===== src/rtl/uart_io_ctrl_if.sv =====
// uart_io_ctrl_if: CPU memory-stage data port plus UART RX/TX ready/valid channels.
//   slave  : the I/O controller side (decodes CPU accesses, drives UART handshakes)
//   master : the CPU + UART side that drives the controller
interface uart_io_ctrl_if;
    // CPU data port
    logic        stall;
    logic [31:0] addr;
    logic        re;
    logic        we;
    logic [31:0] wdata;
    logic        sel;
    logic [31:0] rdata;
    // UART receive channel
    logic [7:0]  uart_rx_data;
    logic        uart_rx_valid;
    logic        uart_rx_ready;
    // UART transmit channel
    logic [7:0]  uart_tx_data;
    logic        uart_tx_valid;
    logic        uart_tx_ready;

    modport slave (
        input  stall, addr, re, we, wdata,
        output sel, rdata,
        input  uart_rx_data, uart_rx_valid,
        output uart_rx_ready,
        output uart_tx_data, uart_tx_valid,
        input  uart_tx_ready
    );

    modport master (
        output stall, addr, re, we, wdata,
        input  sel, rdata,
        output uart_rx_data, uart_rx_valid,
        input  uart_rx_ready,
        input  uart_tx_data, uart_tx_valid,
        output uart_tx_ready
    );
endinterface


===== src/rtl/uart_io_ctrl.sv =====
// uart_io_ctrl: memory-mapped UART controller for the MIPS150 memory stage.
// Decodes a 32-byte I/O window, buffers received bytes in an RX FIFO, holds one
// outgoing TX byte and runs a free-running 32-bit cycle counter.
// Ports:
//   clk  - single clock, rising edge
//   rst  - asynchronous active-low reset
//   bus  - uart_io_ctrl_if.slave (CPU data port + UART RX/TX handshakes)
module uart_io_ctrl #(
    parameter int unsigned RX_DEPTH  = 4,
    parameter logic [31:0] ADDR_BASE = 32'h8000_0000
) (
    input  logic            clk,
    input  logic            rst,
    uart_io_ctrl_if.slave   bus
);
    localparam int unsigned AW = $clog2(RX_DEPTH);
    localparam int unsigned PW = AW + 1;

    localparam logic [2:0] OFF_RX_STAT = 3'd0;
    localparam logic [2:0] OFF_RX_DATA = 3'd1;
    localparam logic [2:0] OFF_TX_STAT = 3'd2;
    localparam logic [2:0] OFF_TX_DATA = 3'd3;
    localparam logic [2:0] OFF_CYCLE   = 3'd4;

    logic [PW-1:0] r_wptr;
    logic [PW-1:0] r_rptr;
    logic [7:0]    r_mem [RX_DEPTH];
    logic          r_tx_full;
    logic [7:0]    r_tx_data;
    logic [31:0]   r_cycle_cnt;
    logic [31:0]   r_rdata;

    logic          w_sel;
    logic [2:0]    w_off;
    logic          w_rd;
    logic          w_wr;
    logic          w_empty;
    logic          w_full;
    logic          w_push;
    logic          w_pop;
    logic          w_tx_xfer;
    logic          w_tx_load;
    logic          w_cnt_clr;
    logic [31:0]   w_rd_mux;
    logic          w_unused_bits;

    // Address decode; a write wins over a simultaneous read
    assign w_sel = (bus.addr[31:5] == ADDR_BASE[31:5]);
    assign w_off = bus.addr[4:2];
    assign w_rd  = w_sel & ~bus.stall & bus.re & ~bus.we;
    assign w_wr  = w_sel & ~bus.stall & bus.we;

    // FIFO flags from extra pointer MSB
    assign w_empty = (r_wptr == r_rptr);
    assign w_full  = (r_wptr[PW-1] != r_rptr[PW-1]) && (r_wptr[AW-1:0] == r_rptr[AW-1:0]);
    assign w_push  = bus.uart_rx_valid & bus.uart_rx_ready;
    assign w_pop   = w_rd & (w_off == OFF_RX_DATA) & ~w_empty;

    // TX load uses registered tx_full, so a write racing a transfer is dropped
    assign w_tx_xfer = r_tx_full & bus.uart_tx_ready;
    assign w_tx_load = w_wr & (w_off == OFF_TX_DATA) & ~r_tx_full;
    assign w_cnt_clr = w_wr & (w_off == OFF_CYCLE);

    assign w_unused_bits = ^{bus.addr[1:0], bus.wdata[31:8]};

    // Read data mux
    always_comb begin
        w_rd_mux = 32'd0;
        case (w_off)
            OFF_RX_STAT: w_rd_mux = {31'd0, ~w_empty};
            OFF_RX_DATA: w_rd_mux = w_empty ? 32'd0 : {24'd0, r_mem[r_rptr[AW-1:0]]};
            OFF_TX_STAT: w_rd_mux = {31'd0, ~r_tx_full};
            OFF_CYCLE:   w_rd_mux = r_cycle_cnt;
            default:     w_rd_mux = 32'd0;
        endcase
    end

    // FIFO pointers
    always_ff @(posedge clk or negedge rst) begin
        if (!rst) begin
            r_wptr <= '0;
            r_rptr <= '0;
        end else begin
            if (w_push) r_wptr <= r_wptr + PW'(1);
            if (w_pop)  r_rptr <= r_rptr + PW'(1);
        end
    end

    // FIFO storage, contents are don't-care until written
    always_ff @(posedge clk) begin
        if (w_push) r_mem[r_wptr[AW-1:0]] <= bus.uart_rx_data;
    end

    // TX holding buffer
    always_ff @(posedge clk or negedge rst) begin
        if (!rst) begin
            r_tx_full <= 1'b0;
            r_tx_data <= 8'd0;
        end else if (w_tx_xfer) begin
            r_tx_full <= 1'b0;
        end else if (w_tx_load) begin
            r_tx_full <= 1'b1;
            r_tx_data <= bus.wdata[7:0];
        end
    end

    // Free-running cycle counter, CPU clear has priority
    always_ff @(posedge clk or negedge rst) begin
        if (!rst)           r_cycle_cnt <= 32'd0;
        else if (w_cnt_clr) r_cycle_cnt <= 32'd0;
        else                r_cycle_cnt <= r_cycle_cnt + 32'd1;
    end

    // Load data: held across stall, zero after any non-read cycle
    always_ff @(posedge clk or negedge rst) begin
        if (!rst)            r_rdata <= 32'd0;
        else if (!bus.stall) r_rdata <= w_rd ? w_rd_mux : 32'd0;
    end

    assign bus.sel           = w_sel;
    assign bus.rdata         = r_rdata;
    assign bus.uart_rx_ready = rst & ~w_full;
    assign bus.uart_tx_valid = r_tx_full;
    assign bus.uart_tx_data  = r_tx_data;
endmodule

===== src/flat_wrapper.sv =====
// flat-port wrapper written by rule: the top's interface ports become plain ports
module uart_io_ctrl_flat 
#(
    parameter int unsigned RX_DEPTH  = 4,
    parameter logic [31:0] ADDR_BASE = 32'h8000_0000
)
  (clk, rst, bus_stall, bus_addr, bus_re, bus_we, bus_wdata, bus_sel, bus_rdata, bus_uart_rx_data, bus_uart_rx_valid, bus_uart_rx_ready, bus_uart_tx_data, bus_uart_tx_valid, bus_uart_tx_ready);
  uart_io_ctrl_if bus_i ();
  input  logic clk;
  input  logic rst;
  input wire logic [$bits(bus_i.stall)-1:0] bus_stall;
  input wire logic [$bits(bus_i.addr)-1:0] bus_addr;
  input wire logic [$bits(bus_i.re)-1:0] bus_re;
  input wire logic [$bits(bus_i.we)-1:0] bus_we;
  input wire logic [$bits(bus_i.wdata)-1:0] bus_wdata;
  output wire logic [$bits(bus_i.sel)-1:0] bus_sel;
  output wire logic [$bits(bus_i.rdata)-1:0] bus_rdata;
  input wire logic [$bits(bus_i.uart_rx_data)-1:0] bus_uart_rx_data;
  input wire logic [$bits(bus_i.uart_rx_valid)-1:0] bus_uart_rx_valid;
  output wire logic [$bits(bus_i.uart_rx_ready)-1:0] bus_uart_rx_ready;
  output wire logic [$bits(bus_i.uart_tx_data)-1:0] bus_uart_tx_data;
  output wire logic [$bits(bus_i.uart_tx_valid)-1:0] bus_uart_tx_valid;
  input wire logic [$bits(bus_i.uart_tx_ready)-1:0] bus_uart_tx_ready;
  assign bus_i.stall = bus_stall;
  assign bus_i.addr = bus_addr;
  assign bus_i.re = bus_re;
  assign bus_i.we = bus_we;
  assign bus_i.wdata = bus_wdata;
  assign bus_sel = bus_i.sel;
  assign bus_rdata = bus_i.rdata;
  assign bus_i.uart_rx_data = bus_uart_rx_data;
  assign bus_i.uart_rx_valid = bus_uart_rx_valid;
  assign bus_uart_rx_ready = bus_i.uart_rx_ready;
  assign bus_uart_tx_data = bus_i.uart_tx_data;
  assign bus_uart_tx_valid = bus_i.uart_tx_valid;
  assign bus_i.uart_tx_ready = bus_uart_tx_ready;
  uart_io_ctrl #(.RX_DEPTH(RX_DEPTH), .ADDR_BASE(ADDR_BASE)) u_core (.clk(clk), .rst(rst), .bus(bus_i));
endmodule

===== config.mk =====
export PLATFORM = asap7
export DESIGN_NAME = uart_io_ctrl_flat
export DESIGN_NICKNAME = d
export VERILOG_FILES = /design/src/rtl/uart_io_ctrl_if.sv /design/src/rtl/uart_io_ctrl.sv /design/src/flat_wrapper.sv
export SDC_FILE = /design/constraint.sdc
export NUM_CORES = 1
export LEC_CHECK = 0
export ABC_AREA = 0
export BUFFER_PORTS_ARGS = -buffer_cell BUFx2_ASAP7_75t_R
export CORE_MARGIN = 2
export CORE_UTILIZATION = 40
export CORNER = BC
export CTS_CLUSTER_DIAMETER = 8
export CTS_CLUSTER_SIZE = 20
export DETAILED_ROUTE_END_ITERATION = 6
export PLACE_DENSITY_LB_ADDON = 0.3
export SYNTH_ARGS = -nofsm -noshare
export SYNTH_HDL_FRONTEND = slang
export SYNTH_SLANG_ARGS = --single-unit

===== constraint.sdc =====
# times in ps, capacitances in fF
create_clock -name clk -period 280 [get_ports clk]
set_input_delay 56 -clock clk [delete_from_list [all_inputs] [get_ports clk]]
set_output_delay 56 -clock clk [all_outputs]
set_load 0.5 [all_outputs]

Yosys cells after proc, flatten, opt, wreduce, memory -nomap -nowiden
Memories as Yosys holds them, arrays and structs flattened.
Cells that the tools add are included.
Widths: inputs -> output; s select.

storage, ports and cells
  flip-flop bits (word level) = 79
  bits in writable memories = 32
  input port bits = 79
  output and inout bits = 43
  logic and storage cells = 48
  memories kept = 1

operators by class
  add/subtract/negate cells = 3
  equality and inequality tests = 8
  muxes and demuxes = 8
  bitwise logic cells = 18
  reduce and logical (&&, ||, !) cells = 4

memories
  name          words  width  rd ports  clocked after Yosys merged registers in  write ports  line                source
  u_core.r_mem  4      8      1         0                                        1            uart_io_ctrl.sv:27  logic [7:0] r_mem [RX_DEPTH];

operator list
  kind                   count
  $pmux 32 s4            1
  $mux 32                2
  $add 32x1->32 const B  1
  $eq 27x27->1 const B   1
  $and 1x1->1            12
  $mux 8                 1
  $add 3x1->3 const B    2
  $eq 3x2->1 const B     2
  $not 1->1              6
  $mux 1                 4
  $eq 3x1->1 const B     1
  $eq 3x3->1             1
  $eq 3x3->1 const B     1
  $logic_not 3->1        1
  $eq 2x2->1             1
  $reduce_and 2->1       1
  $reduce_bool 2->1      1
  $logic_and 1x1->1      1
  $ne 1x1->1             1

Longest topological paths before layout
Gate-level depths: netlist (run 1).

  depth in word-level cells = 7
  gate-level depth with buffers = 8
  depth with buffers taken out = 5

Worst setup path after synthesis (run 1)
Ideal clock, no wire load.

  path type = input to output
  from = input port bus_addr[19]
  to = output port bus_sel
  arrival = 183.3 ps
  data required time = 224.0 ps
  path slack = 40.7 ps
  stages on the path = 5
  buffers on the path = 0
  path through = OR4x1 -> OR5x1 -> OR3x1 -> OR5x1 -> INVx1

between the ends
  word-level cells in the longest chain between the ends = 1

ends and longest elaborated chain
  item          line                source
  from (decl)   flat_wrapper.sv:12  input wire logic [$bits(bus_i.addr)-1:0] bus_addr;
  $eq 27x27->1  uart_io_ctrl.sv:48  assign w_sel = (bus.addr[31:5] == ADDR_BASE[31:5]);
  to (decl)     flat_wrapper.sv:16  output wire logic [$bits(bus_i.sel)-1:0] bus_sel;

Every way passes these cells.

Final worst setup path (run 1)
  from = input port bus_addr[13]
  to = output port bus_sel

The elaborated chain is that of the path after synthesis.

==> metrics.txt, run 1 <==
status completed; # diodes 0; Leakage 47.07 nW; I/O pin cnt 122; GR Util All Layers 5.762%; core area 191.8 um^2; Resized cells post-CTS 0; worst slew pin tran 142.0 ps; critical path launch point type input port; synthesized flop and latch total 111; largest family of logic cells by synthesized area compound AO/OA/AOI/OAI gates; fin crit period 269.3 ps; Critical Path Max Stage Delay 38 ps; synth warn 1; Post-DRT Antenna Nets 0; clock buffer depth 2; Die ar. 324.5 um^2; post-layout util 48.25%; Initial Utilization 40.95%; xor and xnor area share after synthesis 4.102%; gr ovfl total 0; die width 18.01 um; relative max-transition margin 55.64%; Synth cell types 33; ranking of synthesized cells by area DFFASRHQNx1 (38%), DFFHQNx1 (12%), OAI21x1 (6.2%); Setup CP Type input port to output port; vias per inst 6.533; Seq pwr share 50.0%; data required time of the critical path 224 ps; number of max-cap violations 0; drt pass-1 iters 4; share of layout cells above drive strength 1 29.39%; # port buffers 95; Post-layout nets 768; critical path, cell by cell BUFx2 -> OR4x1 -> OR5x1 -> OR3x1 -> OR5x1 -> INVx1 -> BUFx2; Total Neg Setup Slack 0 ps; fill cell count 1002; most common cell after layout, fill and taps aside BUFx2; wire per inst 1.930 um; Rows 51; vias 5200; Hold/Removal Path Class input port to flop; Routed WL 1536 um; clk slew on worst S/H paths 23 ps; final-report hold violation count 0; CP max FO 4; die height 18.01 um; Detailed Place HPWL 1185 um; max-slew violations 0; Setup Buffers After CTS 0; Compound-Gate Fraction of Synth Area 22.27%; hold_buf cts 0; Clock Sinks 111; syn_area_per_cell 0.1508 um^2; CP max-delay cell OR5x1; most frequent cells in the layout BUFx2 (95), DFFASRHQNx1 (79), TIEHIx1 (79); H-tree lvl count 3; simple-gate portion of the synthesized area 16.31%; power per cell area 15240 mW/mm^2; Area Overhead vs Synth 17.84%; CTS Buf Count 9; final clock skew 3.991 ps; fmax 3.714 GHz; DRC Markers 0; RSZ-0062 raised after global routing no; Critical R2R Launch u_core.r_cycle_cnt[3]; first-pass GRT wire length 2446 um; root buffer cell BUFx4; final setup violation count 0; Final Cycle Share 96.17%; pin count of the biggest net entering global routing 80; RePlAce Congestion 0.5581; Worst Setup SP bus_addr[13]; largest area contributor in the netlist DFFASRHQNx1; Synth top area share 38.12%; CTS tree built; Post-Synthesis Cells 521; switching part of the total 32.21%; clock network power share 23.1%; Netlist Area Pre-Place 78.56 um^2; vias in the first global route 4842; CP arrival 213 ps; Int Pwr 0.9564 mW; Iteration-0 DRC Markers 85; clock latency at the later pin of the worst-skew pair 51 ps; part of the power in combinational logic 26.9%; HP Start bus_uart_tx_ready; register area share after synthesis 50.00%; VDD IR max 5302 uV; critical path endpoint category output port; post-synthesis adder-cell area fraction 0.1670%; sw power 0.4544 mW
-- flip-flops by register name, indices dropped and copies added (netlist names) --
name,cells
u_core.r_rptr,3
u_core.r_mem,32
u_core.r_cycle_cnt,32
u_core.bus.uart_tx_valid,1
u_core.bus.rdata,32
u_core.r_wptr,3
u_core.bus.uart_tx_data,8
-- final timing paths --
| path | slack (ps) | endpoint | depth (start not counted) |
|---|---|---|---|
| setup / recovery | 11 | bus_sel | 7 |
| hold / removal | 9 | u_core.bus.uart_tx_valid | 2 |
| setup reg to reg | 32 | u_core.r_cycle_cnt[31] | 5 |
| hold reg to reg | 36 | u_core.r_mem[1][3] | 1 |
| max in group asynchronous | 213 | u_core.r_rptr[1] | 2 |
| min in group asynchronous | 18 | u_core.bus.rdata[25] | 2 |
-- power groups by stage --
stage                     logic (mW)  clock network, mW  registers [mW]
after floorplan                0.329                  0           0.717
after global placement         0.375                  0           0.722
after detailed placement       0.380                  0           0.724
after CTS                      0.381              0.332           0.706
after global routing           0.399              0.346           0.712
final                          0.379              0.326           0.706
-- cell usage after synthesis, drive strengths merged --
master and n:
AND3 16, XNOR2 14, OAI22 31, DFFHQN 32
NAND2 28, OR5 8, INV 67, BUF 30
OR2 6, OA21 23, XOR2 6, AOI211 1
DFFASRHQN 79, OR4 17, OAI21 42, AO221 1
NOR2 33, OA31 1, OA211 15, AO21 38
OR3 16, AND2 10, AND4 3, NAND3 1
TIEHI 1, AOI21 1, MAJ 1
-- stage by stage --
step	hold slack, ps	setup slack, ps	cells	area (um^2)	power, mW
global route	5.055	7.483	796	92.57	1.458
detailed placement	35.36	10.69	780	90.63	1.104
global placement	34.71	12.51	780	90.63	1.096
CTS	7.048	10.23	796	92.57	1.419
floorplan	34.06	40.67	599	81.97	1.046
finish	9.372	10.74	796	92.57	1.411
-- critical path, delay by kind of cell --
kind | cells | cell delay [ps]
buffers and inverters | 3 | 30
AND/OR/NAND/NOR | 4 | 126
-- cell type report --
cell class,instances,area (um^2),share of cell area [%]
tie cells,79,3.455,3.733
well taps,102,2.974,3.213
clock buffers,11,1.268,1.370
repair buffers,109,8.325,8.994
multi-input cells,312,33.67,36.37
clock inverters,5,0.6707,0.7245
inverters,67,2.931,3.166
flip-flops and latches,111,39.28,42.43
-- logic make-up after synthesis --
family                     count (synthesis)
AOI/OAI and AO/OA                        153
xor gates and xnor gates                  20
and+or+nand+nor                          138
buffers and inverters                     97
other                                      1
DFF                                      111
adders and majority gates                  1
-- routing by layer --
layer  share of wire, %  global-route usage [%]  vias up  routed length (um)
M1                    -                       -     2024                   -
M6                    0                       0        0                   0
M3                   50                   11.86      234                 775
M7                    0                       0        -                   0
M4                  7.6                   2.304       75                 116
M2                   36                   11.67     2867                 555
M5                  5.8                   2.322        0                  89
Power figures use the tool's default switching activity.
==> run 2, diff against run 1 <==
--- a/config.mk
+++ b/config.mk
@@ -7,7 +7,7 @@
 export LEC_CHECK = 0
 export ABC_AREA = 0
 export BUFFER_PORTS_ARGS = -buffer_cell BUFx2_ASAP7_75t_R
-export CORE_MARGIN = 2
+export CORE_MARGIN = 1.2
 export CORE_UTILIZATION = 40
 export CORNER = BC
 export CTS_CLUSTER_DIAMETER = 8
==> run 2 against run 1 <==
Global-route usage rose by 1.2 points. Wire length decreased by 3.5%. Worst hold slack improved by 0.77 ps. Core utilization shrank 0.23 points. Register-to-register slack improved by 3 ps. Power down 1.8%. Critical path depth unchanged. Die area is 17% lower. Critical endpoint unchanged. Maximum frequency shrank 0.62%.
==> metrics.txt, run 2 (synthesis results as in run 1) <==
data required time of the critical path 224 ps (about the same); Routed WL 1482 um (-3.5%); VDD IR max 5184 uV (-2.2%); flop-to-flop setup slack 35 ps (+3 ps); CTS tree built; die height 16.41 um (-8.9%); worst reg2reg path depth 5 (unchanged); Detailed Place HPWL 1126 um (-5.0%); critical path launch point type input port; fin crit period 271.0 ps (+1.693 ps); final setup violation count 0 (unchanged); Total Neg Setup Slack 0 ps (unchanged); RePlAce Congestion 0.5596 (+0.27%); # diodes 0 (unchanged); vias 5227 (+0.52%); final worst slack 9.042 ps (-1.693 ps); core area 191.8 um^2 (unchanged); share of layout cells above drive strength 1 29.39% (unchanged); Iteration-0 DRC Markers 104 (+22%); Clock Sinks 111 (unchanged); Die ar. 269.4 um^2 (-17%); GR Util All Layers 6.946% (+1.2 points); status completed; R2R Path End u_core.r_cycle_cnt[31]; Post-layout nets 768 (unchanged); clk slew on worst S/H paths 22 ps (about the same); CTS Buf Count 9 (unchanged); Worst Setup EP bus_sel; max-slew violations 0 (unchanged); most common cell after layout, fill and taps aside BUFx2; drt pass-1 iters 4 (unchanged); relative max-transition margin 56.97% (+1.3 points); Hold/Removal Path Class input port to flop; die width 16.41 um (-8.9%); number of max-cap violations 0 (unchanged); Setup Buffers After CTS 0 (unchanged); wire per inst 1.862 um (-3.5%); Critical R2R Launch u_core.r_cycle_cnt[3]; # port buffers 95 (unchanged); gr ovfl total 0 (unchanged); Final Cycle Share 96.77% (+0.60 points); post-layout util 48.02% (-0.23 points); Setup CP Type input port to output port; pin count of the biggest net entering global routing 80 (unchanged); final-report hold violation count 0 (unchanged); CP max FO 3 (-1); clock buffer depth 2 (unchanged); DRC Markers 0 (unchanged); Initial Utilization 40.95% (unchanged); CP arrival 215 ps (+2 ps); RSZ-0062 raised after global routing no; first-pass GRT wire length 2435 um (-0.45%); Area Overhead vs Synth 17.28%; power per cell area 15030 mW/mm^2 (-1.4%); placed cells 780 (unchanged); hold_buf cts 0 (unchanged); I/O pin cnt 122 (unchanged); Rows 51 (unchanged); fmax 3.691 GHz (-0.62%); Post-DRT Antenna Nets 0 (unchanged); most frequent cells in the layout BUFx2 (98), DFFASRHQNx1 (79), TIEHIx1 (79); root buffer cell BUFx4; Leakage 46.82 nW (-0.53%); vias per inst 6.567 (+0.52%); clock latency at the later pin of the worst-skew pair 52 ps (about the same); critical path endpoint category output port; final std cells w/o fill 796 (unchanged); dpl ws 7.929 ps (-2.760 ps); Worst Setup SP bus_addr[19]; Resized cells post-CTS 0 (unchanged); vias in the first global route 5023 (+3.7%); worst slew pin tran 137.7 ps (-4.262 ps); H-tree lvl count 3 (unchanged); final clock skew 5.602 ps (+1.611 ps)
run 2: cell types whose count changed in the layout (fill, tap and decap cells not counted), sizes merged:
cell / before / now
BUF: 120 / 121
CKINVDC: 1 / 0
run 2: layout make-up:
class | count | area (um^2)
clock buffer | 12 | 1.137
timing repair buffer | 109 | 8.325
inverter | 67 | 2.931
clock inverter | 4 | 0.3645
sequential | 111 | 39.28
tie | 79 | 3.455
tap | 102 | 2.974
multi-input combinational | 312 | 33.67
fill | 988 | 99.71
run 2: power by group:
group / total (mW) / internal (mW) / switching (mW)
combinational: 0.379 / 0.204 / 0.175
clock: 0.300 / 0.101 / 0.199
sequential: 0.705 / 0.629 / 0.0760
total: 1.39 / 0.935 / 0.450
run 2: worst min path at each step:
| stage | startpoint | endpoint | slack [ps] | cells past startpoint |
|---|---|---|---|---|
| after floorplan | u_core.r_mem[1][0] | u_core.r_mem[1][0] | 34 | 1 |
| after global placement | u_core.r_mem[1][0] | u_core.r_mem[1][0] | 35 | 1 |
| after detailed placement | u_core.r_mem[1][0] | u_core.r_mem[1][0] | 35 | 1 |
| after CTS | bus_uart_tx_ready | u_core.bus.uart_tx_valid | 9 | 2 |
| after global routing | bus_uart_tx_ready | u_core.bus.uart_tx_valid | 7 | 2 |
| final | bus_uart_tx_ready | u_core.bus.uart_tx_valid | 10 | 2 |
run 2: per-stage QoR:
step	instance area (um^2)	hold WS, ps	total power [mW]
after floorplan	81.97	34.06	1.046
after global placement	90.63	34.70	1.097
after detailed placement	90.63	34.99	1.104
after CTS	92.13	8.716	1.392
after global routing	92.13	7.277	1.435
final	92.13	10.15	1.385
run 2: worst max-delay path, stage by stage:
cell,delay (ps)
BUFx2,11
OR4x1,25
OR5x1,38
OR3x1,25
OR5x1,36
INVx1,9
BUFx2,13
run 2: layer usage:
metal / track usage [%] / wire length (um)
M7: 0 / 0
M6: 0 / 0
M5: 2.800 / 80
M4: 2.339 / 116
M3: 14.71 / 765
M2: 14.00 / 519
==> run 3, diff against run 2 <==
--- a/config.mk
+++ b/config.mk
@@ -5,7 +5,7 @@
 export SDC_FILE = /design/constraint.sdc
 export NUM_CORES = 1
 export LEC_CHECK = 0
-export ABC_AREA = 0
+export ABC_AREA = 1
 export BUFFER_PORTS_ARGS = -buffer_cell BUFx2_ASAP7_75t_R
 export CORE_MARGIN = 1.2
 export CORE_UTILIZATION = 40
==> run 3 against run 2 <==
Final cell count up 23%. Area after synthesis grew 16%. Die area up 13%. Sequential share of layout area shrank 5.4 points.
==> metrics.txt, run 3 <==
critical path, cell by cell XNOR2x1 -> NAND2x1 -> OA21x2 -> NAND2x2 -> INVx2 -> NAND2x2 -> XOR2x2; core area 222.9 um^2 (+16%); CTS Buf Count 9 (unchanged); Total Neg Setup Slack 0 ps (unchanged); relative max-transition margin 63.21% (+6.2 points); first-pass GRT wire length 2762 um (+13%); share of layout cells above drive strength 1 22.64% (-6.8 points); Synth cell types 35 (+6.1%); CTS tree built; critical path launch point type flop; GR peak layer M2; largest area contributor in the netlist DFFASRHQNx1; worst slew pin tran 117.7 ps (-19.97 ps); WHS Path Cells 3 (+1); Die ar. 305.4 um^2 (+13%); Setup CP Type flop to flop; Netlist Area Pre-Place 90.91 um^2 (+16%); Initial Utilization 40.78% (-0.17 points); fmax 3.863 GHz (+4.7%); Hold/Removal Path Class input port to flop; die width 17.48 um (+6.5%); data required time of the critical path 320 ps (+96 ps); vias in the first global route 5823 (+16%); ranking of synthesized cells by area DFFASRHQNx1 (33%), DFFHQNx1 (10%), NAND2x1 (8.6%); clock latency at the later pin of the worst-skew pair 53 ps (about the same); max-slew violations 0 (unchanged); flop-to-flop setup slack 21 ps (-14 ps); dpl ws 24.11 ps (+16.18 ps); area of the multi-input gates 43.17 um^2 (+28%); final clock skew 6.058 ps (+0.4556 ps); synthesized flop and latch total 111 (unchanged); Final Cycle Share 92.44% (-4.3 points); gr ovfl total 0 (unchanged); pin count of the biggest net entering global routing 80 (unchanged); status completed; syn_area_per_cell 0.1319 um^2 (-12%); vias per inst 6.177 (-5.9%); Worst Hold End u_core.bus.uart_tx_data[6]; Routed WL 1720 um (+16%); CP max-delay cell DFFASRHQNx1; power per cell area 13430 mW/mm^2 (-11%); I/O pin cnt 122 (unchanged); Post-Synthesis Cells 689 (+32%); final worst slack 21.17 ps (+12.12 ps); final-report hold violation count 0 (unchanged); hold_buf cts 0 (unchanged); Most Frequent Cell on Critical Path NAND2x2; Setup Buffers After CTS 0 (unchanged); synth cell count leaders INVx1 (134), NAND2x1 (89), DFFASRHQNx1 (79), NOR2x1 (79), OAI21x1 (46); GR Util All Layers 6.989% (+0.043 points); RSZ-0062 raised after global routing no; most frequent cells in the layout INVx1 (134), BUFx2 (95), NAND2x1 (89); M2 GRT Util 15.34% (+1.3 points); Detailed Place HPWL 1313 um (+17%); drt pass-1 iters 4 (unchanged); CP max FO 17 (+14); # diodes 0 (unchanged); root buffer cell BUFx4; final std cells w/o fill 980 (+23%); register area share after synthesis 43.21% (-6.8 points); Rows 55 (+7.8%); CP arrival 298 ps (+83 ps); placed cells 964 (+24%); Resized cells post-CTS 0 (unchanged); fill cell count 1249 (+26%); most frequent cell after synthesis INVx1; Sequential Area 39.28 um^2 (unchanged); clock buffer depth 2 (unchanged); Area Overhead vs Synth 16.20%; Synth top area share 32.94% (-5.2 points); GRT M4 Usage 1.708% (-0.63 points); worst reg2reg path depth 7 (+2); Post-DRT Antenna Nets 0 (unchanged); Async SR Flop Fraction 71.17% (unchanged); final setup violation count 0 (unchanged); vias 6053 (+16%); clk slew on worst S/H paths 25 ps (+3 ps); critical path endpoint category flop; Hold WS 15.98 ps (+5.835 ps); VDD IR max 4796 uV (-7.5%); die height 17.48 um (+6.5%); HP Start bus_wdata[6]; Synth Flop Type DFFASRHQNx1; Post-layout nets 944 (+23%); synth warn 1 (unchanged); Critical R2R Launch u_core.r_rptr[1]; RePlAce Congestion 0.5477 (-2.1%); Critical Path Max Stage Delay 61 ps (+23 ps); H-tree lvl count 3 (unchanged); Clock Sinks 111 (unchanged); # port buffers 95 (unchanged); wire per inst 1.755 um (-5.7%); most common cell after layout, fill and taps aside INVx1; R2R Path End u_core.r_wptr[2]; DRC Markers 0 (unchanged); Leakage 54.64 nW (+17%); M3 usage 14.44% (-0.27 points); fin crit period 258.8 ps (-12.12 ps); number of max-cap violations 0 (unchanged); Iteration-0 DRC Markers 135 (+30%)
run 3: routing by layer:
metal	share of wire [%]	vias to the layer above	wire, um
M1	-	2449	-
M6	0	0	0
M5	5.1	2	88
M2	39	3239	666
M7	0	-	0
M4	6.8	88	117
M3	49	275	847
run 3: layout make-up:
cell class / count / area share, %
tie cells: 79 / 3.271
multi-input cells: 418 / 40.87
clock inverters: 6 / 1.173
repair buffers: 109 / 7.771
flip-flops and latches: 111 / 37.18
clock buffers: 10 / 0.9800
inverters: 137 / 5.714
well taps: 110 / 3.037
run 3: kinds of logic (layout without fill, tap and decap cells):
family | count (synthesis) | after routing | synth area share (%)
compound gates | 133 | 133 | 16.94
flops | 111 | 111 | 43.21
other cells | 1 | 79 | 0.04812
simple gates | 273 | 273 | 28.44
xor+xnor | 11 | 11 | 1.973
buf+inv | 159 | 262 | 9.254
fa+ha+maj | 1 | 1 | 0.1443
run 3: worst max path at each step:
stage / from / end / slack [ps] / cells past startpoint
floorplan: bus_stall / u_core.r_cycle_cnt[13] / 63 / 8
global placement: u_core.r_rptr[1] / u_core.r_wptr[2] / 24 / 7
detailed placement: u_core.r_rptr[1] / u_core.r_wptr[2] / 24 / 7
CTS: u_core.r_rptr[1] / u_core.r_wptr[2] / 20 / 7
global route: u_core.r_rptr[1] / u_core.r_wptr[2] / 11 / 7
finish: u_core.r_rptr[1] / u_core.r_wptr[2] / 21 / 7
run 3: power by group:
group,switching [mW],internal [mW],leakage [nW],total (mW)
logic,0.261,0.181,40.0,0.442
clock network,0.223,0.107,1.27,0.329
registers,0.0437,0.604,13.4,0.648
total,0.527,0.891,54.6,1.42
run 3: metrics by stage:
| stage | utilization, % | cell area, um^2 | power [mW] |
|---|---|---|---|
| 2_1_floorplan | - | 94.32 | 1.059 |
| 3_3_place_gp | 46.36 | 103.4 | 1.106 |
| 5_1_grt | 47.38 | 105.6 | 1.472 |
| 3_5_place_dp | 46.36 | 103.4 | 1.110 |
| 4_1_cts | 47.38 | 105.6 | 1.429 |
| 6_report | 47.38 | 105.6 | 1.419 |
run 3: worst max-delay path, delay by kind of cell (launching register included):
kind	cells	cell delay, ps
simple gates	3	75
flops	1	61
xor+xnor	2	57
buf+inv	1	27
compound gates	1	21
